==> src/rtl/tia_d1_phase_seq.sv <==
`default_nettype none
// ============================================================================
// Module   : tia_d1_phase_seq
// Brief    : Two-phase non-overlapping s1/s2 strobe sequencer for D1 chains.
//            Counts completed shift steps modulo PERIOD, pulses wrap on
//            roll-over and honours a synchronous restart (sync).
// Revision : 1.0  initial release
// ============================================================================
module tia_d1_phase_seq #(
  parameter int PH_W   = 1,
  parameter int GAP_W  = 1,
  parameter int PERIOD = 57,
  parameter int CNT_W  = 6
) (
  input  logic             clk,
  input  logic             reset_n,
  input  logic             en,
  input  logic             sync,
  output logic             s1,
  output logic             s2,
  output logic [CNT_W-1:0] count,
  output logic             wrap,
  output logic             busy
);

  typedef enum logic [2:0] {
    ST_IDLE = 3'd0,
    ST_P1   = 3'd1,
    ST_G1   = 3'd2,
    ST_P2   = 3'd3,
    ST_G2   = 3'd4
  } state_t;

  localparam logic [3:0]       c_ph_last  = 4'(PH_W - 1);
  localparam logic [3:0]       c_gap_last = 4'(GAP_W - 1);
  localparam logic [CNT_W-1:0] c_cnt_last = CNT_W'(PERIOD - 1);
  localparam logic [CNT_W-1:0] c_cnt_one  = CNT_W'(1);

  state_t             r_state;
  state_t             w_state_nxt;
  logic [3:0]         r_timer;
  logic [3:0]         w_timer_nxt;
  logic [CNT_W-1:0]   r_count;
  logic [CNT_W-1:0]   w_count_nxt;
  logic               r_pend;
  logic               w_pend_nxt;
  logic               r_wrap;
  logic               w_wrap_nxt;
  logic               r_s1;
  logic               r_s2;
  logic               r_busy;

  // Next-state, phase timer, step counter and restart bookkeeping.
  always_comb begin
    w_state_nxt = r_state;
    w_timer_nxt = r_timer;
    w_count_nxt = r_count;
    w_wrap_nxt  = 1'b0;
    // A sync seen in this very cycle counts as pending, so a sync that
    // coincides with a step end (or a would-be wrap) takes effect at once.
    w_pend_nxt  = r_pend | sync;
    case (r_state)
      ST_IDLE: begin
        w_timer_nxt = 4'd0;
        if (w_pend_nxt) begin
          w_count_nxt = '0;
          w_pend_nxt  = 1'b0;
        end
        if (en) begin
          w_state_nxt = ST_P1;
        end
      end
      ST_P1: begin
        if (r_timer == c_ph_last) begin
          w_timer_nxt = 4'd0;
          w_state_nxt = ST_G1;
        end else begin
          w_timer_nxt = r_timer + 4'd1;
        end
      end
      ST_G1: begin
        if (r_timer == c_gap_last) begin
          w_timer_nxt = 4'd0;
          w_state_nxt = ST_P2;
        end else begin
          w_timer_nxt = r_timer + 4'd1;
        end
      end
      ST_P2: begin
        if (r_timer == c_ph_last) begin
          w_timer_nxt = 4'd0;
          w_state_nxt = ST_G2;
        end else begin
          w_timer_nxt = r_timer + 4'd1;
        end
      end
      ST_G2: begin
        if (r_timer == c_gap_last) begin
          // Step boundary: the only place count moves and en is sampled.
          w_timer_nxt = 4'd0;
          if (w_pend_nxt) begin
            w_count_nxt = '0;
            w_pend_nxt  = 1'b0;
          end else if (r_count == c_cnt_last) begin
            w_count_nxt = '0;
            w_wrap_nxt  = 1'b1;
          end else begin
            w_count_nxt = r_count + c_cnt_one;
          end
          w_state_nxt = en ? ST_P1 : ST_IDLE;
        end else begin
          w_timer_nxt = r_timer + 4'd1;
        end
      end
      default: begin
        w_state_nxt = ST_IDLE;
        w_timer_nxt = 4'd0;
      end
    endcase
  end

  // State register; strobes and busy are decoded from the next state so
  // that every output leaves a flop with no gating in front of the pins.
  always_ff @(posedge clk or negedge reset_n) begin
    if (!reset_n) begin
      r_state <= ST_IDLE;
      r_timer <= 4'd0;
      r_count <= '0;
      r_pend  <= 1'b0;
      r_wrap  <= 1'b0;
      r_s1    <= 1'b0;
      r_s2    <= 1'b0;
      r_busy  <= 1'b0;
    end else begin
      r_state <= w_state_nxt;
      r_timer <= w_timer_nxt;
      r_count <= w_count_nxt;
      r_pend  <= w_pend_nxt;
      r_wrap  <= w_wrap_nxt;
      r_s1    <= (w_state_nxt == ST_P1);
      r_s2    <= (w_state_nxt == ST_P2);
      r_busy  <= (w_state_nxt != ST_IDLE);
    end
  end

  assign s1    = r_s1;
  assign s2    = r_s2;
  assign count = r_count;
  assign wrap  = r_wrap;
  assign busy  = r_busy;

endmodule
`default_nettype wire

==> config.mk <==
export PLATFORM = asap7
export DESIGN_NAME = tia_d1_phase_seq
export DESIGN_NICKNAME = d
export VERILOG_FILES = /design/src/rtl/tia_d1_phase_seq.sv
export SDC_FILE = /design/constraint.sdc
export NUM_CORES = 1
export LEC_CHECK = 0
export BUFFER_PORTS_ARGS = -buffer_cell BUFx2_ASAP7_75t_R
export CAP_MARGIN = 20
export CORE_ASPECT_RATIO = 0.7
export CORE_MARGIN = 0.5
export CORE_UTILIZATION = 28
export CORNER = BC
export CTS_CLUSTER_DIAMETER = 20
export DETAILED_ROUTE_END_ITERATION = 16
export PLACE_DENSITY_LB_ADDON = 0.25
export SLEW_MARGIN = 0
export SYNTH_ARGS = -nofsm -noshare
export SYNTH_HDL_FRONTEND = slang
export SYNTH_SLANG_ARGS = --single-unit
==> constraint.sdc <==
# times in ps, capacitances in fF
create_clock -name clk -period 200 [get_ports clk]
set_input_delay 20 -clock clk [delete_from_list [all_inputs] [get_ports clk]]
set_output_delay 20 -clock clk [all_outputs]
set_load 5 [all_outputs]
==> run_results.csv, run 1 <==
group,metric,value,unit
status,status,"completed",
sta,grt_setup_unrepaired,"false",
route,drt_wl_total,233,um
cts,cts_buffers,3,
final_layout,fillers,249,
floorplanning,start_util,29.4,%
cts,cts-resized-gates,0,
sta,hold_viol_final,0,
global_routing,grt_max_degree,19,
worst_setup_path,crit_end,"count[4]$_DFFE_PN0P_",
power_and_ir_drop,max-vdd-ir-drop,5.91,mV
place,place_congestion,0.484,
worst_setup_path,crit_required,230,ps
yosys,synthCells,97,
floorplanning,core_area,47.8,um2
floorplanning,die-width,9.47,um
worst_setup_path,critPathTopFamily,"simple AND/OR/NAND/NOR gates",
cts,cts_buffer_depth,2,
final_layout,final_cell_count_no_fill,173,
place,dp_cells,169,
final_layout,antennaDiodeCount,0,
worst_setup_path,path_depth,5,
worst_setup_path,cp_slowest_cell,"DFFASRHQNx1",
sta,tightest_slew,60.5,ps
worst_setup_path,critPathBufInv,0,
floorplanning,rows,21,
worst_setup_path,path_cells,"AND4x2, NOR2x2, OR3x2, AO21x1, AO32x1",
yosys,syn_area,14.1,um2
worst_setup_path,path_max_fanout,6,
worst_setup_path,cp-start-kind,"register",
worst_setup_path,critical_path_arrival,208,ps
sta,finalClockSkew,1.74,ps
yosys,synth_top_cell_by_area,"DFFASRHQNx1",
yosys,ys_warn_count,1,
worst_setup_path,r2r_setup_slack,22,ps
sta,fmax,5620,MHz
route,drtIter0Drc,11,
flow_run,max_cap_violations,0,
route,wl_per_cell,1.35,um
power_and_ir_drop,leakage,0.00797,uW
route,vias_per_cell,5.58,
sta,maxSlewHeadroom,81.1,%
sta,finalMaxSlewViolations,0,
floorplanning,fp.dieH,6.93,um
global_routing,grt_remaining_overflow,0,
worst_setup_path,crit_type,"register to register",
floorplanning,ios,14,
worst_setup_path,rr_endpoint,"count[4]$_DFFE_PN0P_",
route,antenna_left,0,
worst_setup_path,timing.rr.start,"r_timer[2]$_DFF_PN0_",
worst_setup_path,crit_path_start,"r_timer[2]$_DFF_PN0_",
global_routing,grt_pass1_vias,894,
route,drc,0,
yosys,ys_top_cells_by_area,"DFFASRHQNx1 (49%), AO21x1 (5.6%), AO32x1 (5.0%), INVx1 (4.4%), AND3x1 (3.7%)",
worst_setup_path,end_kind,"register",
sta,finalSetupTns,0,ps
cts,cts_max_level,1,
worst_setup_path,critical-path-max-stage-delay,52,ps
yosys,yosysTopAreaCellShare,48.5,%
final_layout,area_delta_synth_final,22.3,%
cts,clk_latency,32,ps
final_layout,fin_nets,137,
sta,setup-violations-final,0,
yosys,synth-seq-cells,18,
place,dp_hpwl,175,um
route,drt-pass1-iter-count,2,
final_layout,drive_gt1_share,31.3,%
place,io_buffers,13,
yosys,synth_cell_types,27,
cts,postCtsSetupBuffers,0,
cts,clkTransAtPathRegs,21,ps
sta,fin_crit,178,ps
worst_hold_path,min_path_type,"input pin to async pin",
route,num_vias,966,
floorplanning,dieArea,65.6,um2
cts,root_buffer,"BUFx2",
power_and_ir_drop,p_per_area,26300,nW/um2
yosys,avgSynthCellArea,0.145,um2
global_routing,gr-usage-all-layers,4.64,%
cts,cts.sinks,18,
worst_setup_path,r2r_cells,5,
cts,cts_tree,"built",
final_layout,most-common-layout-cells,"DFFASRHQNx1 (18), TIEHIx1 (18), BUFx2 (17)",
global_routing,grt_pass1_wl,381,um
yosys,synth-seq-area-share,48.5,%
sta,period_share,88.9,%
-- power by group --
| group | internal, uW | switching [uW] |
|---|---|---|
| combinational | 111 | 118 |
| sequential | 135 | 26.3 |
| clock | 20.6 | 40.7 |
| total | 266 | 185 |
-- what timing repair did --
| action | 4_1_cts | 5_1_grt |
|---|---|---|
| setup endpoints to repair | 0 | 0 |
| endpoints found under the hold margin | 18 | 0 |
| hold buffers | 1 | 0 |
-- through the flow --
| step | hold slack, ps | utilization [%] | area, um2 | worst slack, ps | power [uW] |
|---|---|---|---|---|---|
| finish | 1.77 | 36.0 | 17.2 | 22.1 | 451 |
| global route | 1.96 | 36.0 | 17.2 | 16.1 | 468 |
| CTS | 2.77 | 36.0 | 17.2 | 21.9 | 453 |
| global placement | 27.9 | 35.4 | 16.9 | 24.9 | 392 |
| detailed placement | 28.5 | 35.4 | 16.9 | 25.1 | 393 |
| floorplan | 3.10 | - | 14.8 | 24.9 | 363 |
-- registers in the layout, summed over array words and instances, names as in the netlist --
| name | cells |
|---|---|
| r_pend | 1 |
| busy | 1 |
| wrap | 1 |
| r_state | 3 |
| s1 | 1 |
| s2 | 1 |
| r_timer | 4 |
| count | 6 |
-- metal layers --
| metal | vias up | GRT usage (%) | wire, um |
|---|---|---|---|
| M2 | 518 | 10.9 | 94 |
| M5 | 0 | 2.37 | 9 |
| M7 | - | 0 | 0 |
| M3 | 54 | 8.59 | 110 |
| M4 | 15 | 1.08 | 18 |
| M6 | 0 | 0 | 0 |
| M1 | 379 | - | - |
-- Yosys cell counts --
master,count
AO21x1,9
AND4x2,1
OR3x1,3
AND5x1,1
OAI21x1,1
OR2x2,3
AO32x1,6
BUFx4f,1
BUFx2,1
NOR3x1,1
OR3x2,3
AND3x1,6
OA21x2,3
TIEHIx1,1
AND2x2,5
NAND2x1,4
NOR2x2,1
NAND3x1,1
AND4x1,1
INVx1,14
BUFx6f,1
OR4x1,1
DFFASRHQNx1,18
NOR2x1,6
OA211x2,1
XOR2x2,3
XNOR2x2,1
-- area by class of cell --
cell class	instances	area (um2)	share of cell area, %
timing repair buffer	17	1.28	7.46
clock buffer	3	0.219	1.27
tap	42	1.22	7.12
sequential	18	6.82	39.7
inverter	14	0.612	3.56
multi-input combinational	61	6.24	36.3
tie	18	0.787	4.58
-- worst min path at each step --
stage	depth (start not counted)	end	start
global placement	1	r_timer[3]$_DFF_PN0_	reset_n
CTS	2	r_timer[3]$_DFF_PN0_	reset_n
detailed placement	1	r_timer[3]$_DFF_PN0_	reset_n
floorplan	0	busy$_DFF_PN0_	reset_n
global route	2	r_timer[3]$_DFF_PN0_	reset_n
finish	2	r_timer[3]$_DFF_PN0_	reset_n
-- cells by family after synthesis --
family,share of synthesized area [%]
DFF,48.5
xor gates and xnor gates,4.56
buffers and inverters,6.74
and+or+nand+nor,25.4
other,0.311
AOI/OAI and AO/OA,14.4
-- worst register-to-register path, stage delays in order, from the launching register on --
cell	delay, ps
DFFASRHQNx1	52
AND4x2	39
NOR2x2	13
OR3x2	31
AO21x1	18
AO32x1	21
Note: power is estimated with default switching activity, not from simulation.
==> run 2: changes to the inputs <==
CELL_PAD_IN_SITES_DETAIL_PLACEMENT = 1   (was unset)
CELL_PAD_IN_SITES_GLOBAL_PLACEMENT = 2   (was unset)
==> run 2 against run 1 <==
Wire length is 8.2% higher. Flip-flop and latch count stayed put. Clock power is 38% higher. Sequential share of layout area is 0.60 points lower. Highest routed layer unchanged. Die area stayed put.
==> run_results.csv, run 2 (synthesis gave the netlist of run 1 again) <==
group,metric,value,unit
status,status,"completed",
final_layout,fillers,292,
global_routing,gr-usage-all-layers,5.26,%
route,antenna_left,0,
power_and_ir_drop,clkPwrFrac,17.6,%
worst_setup_path,cp-start-kind,"register",
flow_run,max_cap_violations,0,
sta,tightest_slew,58.5,ps
floorplanning,start_util,29.4,%
power_and_ir_drop,max-vdd-ir-drop,5.22,mV
place,place_congestion,0.528,
cts,cts.sinks,18,
floorplanning,rows,21,
power_and_ir_drop,p_int,293,uW
sta,hold_viol_final,0,
sta,grt_setup_unrepaired,"false",
worst_setup_path,timing.rr.start,"r_timer[2]$_DFF_PN0_",
worst_setup_path,end_kind,"register",
route,wl_per_cell,1.44,um
worst_setup_path,critPathTopFamily,"simple AND/OR/NAND/NOR gates",
final_layout,largest_register_ffs,6,
cts,cts_max_level,1,
route,drc,0,
sta,finalMaxSlewViolations,0,
worst_setup_path,cp_slowest_cell,"DFFASRHQNx1",
cts,root_buffer,"BUFx2",
global_routing,grt_remaining_overflow,0,
route,num_vias,970,
final_layout,most-common-layout-cells,"DFFASRHQNx1 (18), TIEHIx1 (18), BUFx2 (17)",
power_and_ir_drop,p_seq_share,32.1,%
global_routing,grt_pass1_vias,946,
worst_setup_path,path_max_fanout,6,
cts,cts_buffers,3,
sta,fin_ws,19.9,ps
sta,finalSetupTns,0,ps
cts,cts-resized-gates,0,
floorplanning,die-width,9.47,um
route,vias_per_cell,5.54,
final_layout,drive_gt1_share,32.3,%
floorplanning,core_area,47.8,um2
route,drt-pass1-iter-count,4,
worst_setup_path,crit_path_start,"r_timer[2]$_DFF_PN0_",
sta,setup-violations-final,0,
sta,fmax,5550,MHz
route,drtIter0Drc,21,
power_and_ir_drop,power_switching,188,uW
floorplanning,ios,14,
sta,period_share,90.0,%
place,dp_hpwl,198,um
worst_setup_path,critical_path_arrival,210,ps
power_and_ir_drop,leakage,0.00820,uW
global_routing,grt_max_degree,19,
power_and_ir_drop,p_per_area,27500,nW/um2
final_layout,antennaDiodeCount,0,
final_layout,fin_nets,138,
worst_setup_path,critPathBufInv,0,
cts,cts_buffer_depth,2,
place,io_buffers,13,
worst_setup_path,crit_required,230,ps
route,drt_wl_total,252,um
sta,fin_crit,180,ps
floorplanning,fp.dieH,6.93,um
cts,cts_tree,"built",
power_and_ir_drop,comb_power_share,50.2,%
floorplanning,dieArea,65.6,um2
worst_hold_path,min_path_type,"input pin to async pin",
cts,clk_latency,33,ps
global_routing,grt_pass1_wl,433,um
sta,maxSlewHeadroom,81.7,%
final_layout,area_delta_synth_final,24.2,%
place,dpl_worst_slack,22.4,ps
worst_setup_path,path_cells,"AND4x2, NOR2x2, OR3x2, AO21x1, AO32x1",
power_and_ir_drop,switching_share,39.1,%
cts,clkTransAtPathRegs,22,ps
worst_setup_path,crit_type,"register to register",
sta,finalClockSkew,2.51,ps
worst_setup_path,critical-path-max-stage-delay,53,ps
## run 2: power groups by stage
| stage | clock (uW) | combinational [uW] | sequential, uW |
|---|---|---|---|
| 4_1_cts | 88.1 | 243 | 155 |
| 6_report | 84.7 | 242 | 154 |
| 5_1_grt | 89.7 | 254 | 157 |
| 2_1_floorplan | 0 | 211 | 153 |
| 3_5_place_dp | 0 | 241 | 158 |
| 3_3_place_gp | 0 | 241 | 158 |
## run 2: area by class of cell
class	instances	area [um2]	area share, %
Tap cell	42	1.22	7.02
Timing Repair Buffer	18	1.37	7.85
Inverter	14	0.612	3.51
Tie cell	18	0.787	4.51
Clock buffer	4	0.394	2.26
Multi-Input combinational cell	61	6.24	35.8
Sequential cell	18	6.82	39.1
## run 2: through the flow
stage | hold WS (ps) | cell area, um2 | total power [uW] | util [%] | instances
finish | 2.27 | 17.5 | 481 | 36.5 | 175
floorplan | 3.10 | 14.8 | 363 | - | 114
global placement | 28.4 | 17.0 | 399 | 35.6 | 170
global route | 1.83 | 17.5 | 500 | 36.5 | 175
CTS | 1.58 | 17.5 | 486 | 36.5 | 175
detailed placement | 28.5 | 17.0 | 400 | 35.6 | 170
## run 2: timing repair
action | CTS | global route
hold endpoints to repair | 18 | 0
setup buffers | 0 | 0
hold buffers | 1 | 0
## run 2: final timing paths
path / cells after the start / endpoint / slack [ps]
setup / recovery: 5 / count[2]$_DFFE_PN0P_ / 20
hold / removal: 2 / r_timer[0]$_DFF_PN0_ / 2
setup reg to reg: 5 / count[2]$_DFFE_PN0P_ / 20
hold reg to reg: 2 / count[5]$_DFFE_PN0P_ / 54
max in group asynchronous: 2 / wrap$_DFF_PN0_ / 184
min in group clk: 4 / r_pend$_DFF_PN0_ / 12
## run 2: per-layer routing
| layer | up-vias | GRT usage, % | wire length (um) |
|---|---|---|---|
| M5 | 0 | 1.38 | 6 |
| M7 | - | 0 | 0 |
| M1 | 382 | - | - |
| M3 | 33 | 9.71 | 118 |
| M2 | 546 | 13.0 | 113 |
| M4 | 9 | 1.85 | 14 |
| M6 | 0 | 0 | 0 |
==> run 3: changes to the inputs <==
ABC_AREA = 1   (was unset)
==> run 3 against run 2 <==
Sequential share of layout area decreased by 5.7 points. Final cell count increased by 19%. Wire length increased by 11%. Via count increased by 9.2%. First-iteration DRC count decreased by 4.8%. Clock power decreased by 31%. Count of clock-buffer cells in the layout decreased by 1. Register-to-register slack got worse by 2 ps. Critical path type unchanged. Highest routed layer unchanged.
==> run_results.csv, run 3 <==
group,metric,value,unit
yosys,synth-seq-cells,18,
route,num_vias,1059,
sta,maxSlewHeadroom,80.3,%
yosys,synth_top_cell_by_area,"DFFASRHQNx1",
cts,cts_max_level,1,
final_layout,area_delta_synth_final,20.1,%
sta,fin_ws,17.7,ps
global_routing,use_m4,1.54,%
route,drtIter0Drc,20,
worst_setup_path,end_kind,"register",
final_layout,most-common-layout-cells,"INVx1 (28), DFFASRHQNx1 (18), TIEHIx1 (18)",
floorplanning,die-width,10.3,um
sta,finalSetupTns,0,ps
route,antenna_left,0,
yosys,synth.most_common_cell,"INVx1",
floorplanning,ios,14,
global_routing,grtUsagem2,12.3,%
global_routing,grt_pass1_wl,482,um
cts,cts_buffer_depth,2,
worst_setup_path,r2r_cells,6,
route,wl_per_cell,1.33,um
route,drt_wl_total,279,um
yosys,ys_warn_count,1,
yosys,syn_area,17.0,um2
worst_setup_path,path_max_fanout,6,
sta,fmax,5490,MHz
place,dpl_worst_slack,20.7,ps
yosys,synth_common_cells,"INVx1 (28), DFFASRHQNx1 (18), NOR2x1 (17)",
global_routing,gr-usage-all-layers,4.89,%
floorplanning,rows,23,
floorplanning,start_util,29.6,%
global_routing,use_m3,8.94,%
final_layout,antennaDiodeCount,0,
route,drt-pass1-iter-count,2,
worst_setup_path,timing.rr.start,"r_timer[0]$_DFF_PN0_",
worst_setup_path,rr_endpoint,"count[0]$_DFFE_PN0P_",
yosys,synth_flop_cell,"DFFASRHQNx1",
final_layout,drive_gt1_share,23.9,%
worst_setup_path,critical_path_arrival,202,ps
sta,setup-violations-final,0,
cts,clk_latency,32,ps
status,status,"completed",
power_and_ir_drop,p_per_area,29400,nW/um2
worst_setup_path,r2r_setup_slack,18,ps
floorplanning,core_area,57.3,um2
yosys,ys_top_cells_by_area,"DFFASRHQNx1 (40%), NOR2x1 (8.7%), OAI21x1 (8.2%), INVx1 (7.2%), NAND2x1 (7.2%)",
sta,tightest_slew,63.1,ps
route,drc,0,
sta,finalMaxSlewViolations,0,
global_routing,grt_remaining_overflow,0,
worst_setup_path,cp-start-kind,"register",
cts,clkTransAtPathRegs,21,ps
place,io_buffers,13,
route,vias_per_cell,5.07,
sta,period_share,91.1,%
yosys,async_flop_share,100,%
yosys,synthCells,128,
worst_setup_path,crit_type,"register to register",
sta,fin_crit,182,ps
yosys,synth-seq-area-share,40.1,%
flow_run,max_cap_violations,0,
floorplanning,fp.dieH,7.52,um
cts,cts_tree,"built",
final_layout,largest_register_ffs,6,
sta,grt_setup_unrepaired,"false",
floorplanning,dieArea,77.5,um2
yosys,yosysTopAreaCellShare,40.1,%
place,dp_hpwl,244,um
global_routing,busiest_layer,"M2",
worst_hold_path,min_path_type,"input pin to async pin",
cts,cts.sinks,18,
place,place_congestion,0.556,
worst_setup_path,crit_required,219,ps
global_routing,grt_max_degree,19,
global_routing,grt_pass1_vias,1057,
sta,hold_viol_final,0,
yosys,synth_cell_types,18,
power_and_ir_drop,max-vdd-ir-drop,6.80,mV
cts,cts_buffers,3,
cts,root_buffer,"BUFx2",
power_and_ir_drop,leakage,0.00941,uW
final_layout,layout_commonest_cell,"INVx1",
final_layout,fin_nets,169,
sta,finalClockSkew,2.62,ps
yosys,avgSynthCellArea,0.133,um2
## run 3: critical path, stage by stage, from the launching register on
cell         delay (ps)
DFFASRHQNx1          55
NAND2x2              23
NOR2x2               19
OAI21x1              18
NOR2x2               20
AND2x2               23
NOR2x2                7
## run 3: how the worst max path moves through the flow
stage / startpoint / end / slack, ps / cells after the start
3_5_place_dp: r_timer[0]$_DFF_PN0_ / count[4]$_DFFE_PN0P_ / 21 / 7
3_3_place_gp: r_timer[0]$_DFF_PN0_ / count[4]$_DFFE_PN0P_ / 26 / 7
6_report: r_timer[0]$_DFF_PN0_ / count[0]$_DFFE_PN0P_ / 18 / 6
2_1_floorplan: r_timer[0]$_DFF_PN0_ / count[4]$_DFFE_PN0P_ / 18 / 7
4_1_cts: r_timer[0]$_DFF_PN0_ / count[0]$_DFFE_PN0P_ / 18 / 6
5_1_grt: r_timer[0]$_DFF_PN0_ / count[0]$_DFFE_PN0P_ / 12 / 6
## run 3: cell families after synthesis
logic type	after synthesis	share of synthesized area, %
and+or+nand+nor	55	34.2
buffers and inverters	32	9.26
AOI/OAI and AO/OA	18	12.3
DFF	18	40.1
xor gates and xnor gates	4	3.77
other	1	0.257
## run 3: timing repair
action / 4_1_cts / 5_1_grt
gates resized for setup: 0 / 0
endpoints found under the setup margin: 0 / 0
setup buffers: 0 / 0
endpoints found under the hold margin: 18 / 0
hold buffers: 1 / 0
## run 3: stage by stage
step / util (%) / instances / power [uW] / hold slack (ps) / cell area (um2)
6_report: 35.6 / 209 / 600 / 1.48 / 20.4
5_1_grt: 35.6 / 209 / 629 / 1.80 / 20.4
4_1_cts: 35.6 / 209 / 609 / 2.64 / 20.4
3_5_place_dp: 35.1 / 205 / 549 / 28.4 / 20.1
3_3_place_gp: 35.1 / 205 / 547 / 27.8 / 20.1
2_1_floorplan: - / 145 / 494 / 3.10 / 17.7
## run 3: layout make-up
cell class	count	area (um2)
Tap cell	46	1.34
Inverter	29	1.31
Tie cell	18	0.787
Fill cell	346	36.9
Sequential cell	18	6.82
Timing Repair Buffer	18	1.37
Clock buffer	3	0.219
Multi-Input combinational cell	77	8.56
## run 3: power by group
| part | internal [uW] | switching, uW |
|---|---|---|
| sequential | 145 | 25.1 |
| clock | 20.5 | 38.0 |
| combinational | 125 | 247 |
## run 3: metal layers
metal / wire, um / up-vias
M7: 0 / -
M6: 0 / 0
M5: 7 / 0
M4: 10 / 9
M3: 125 / 23
M2: 136 / 593
M1: - / 434
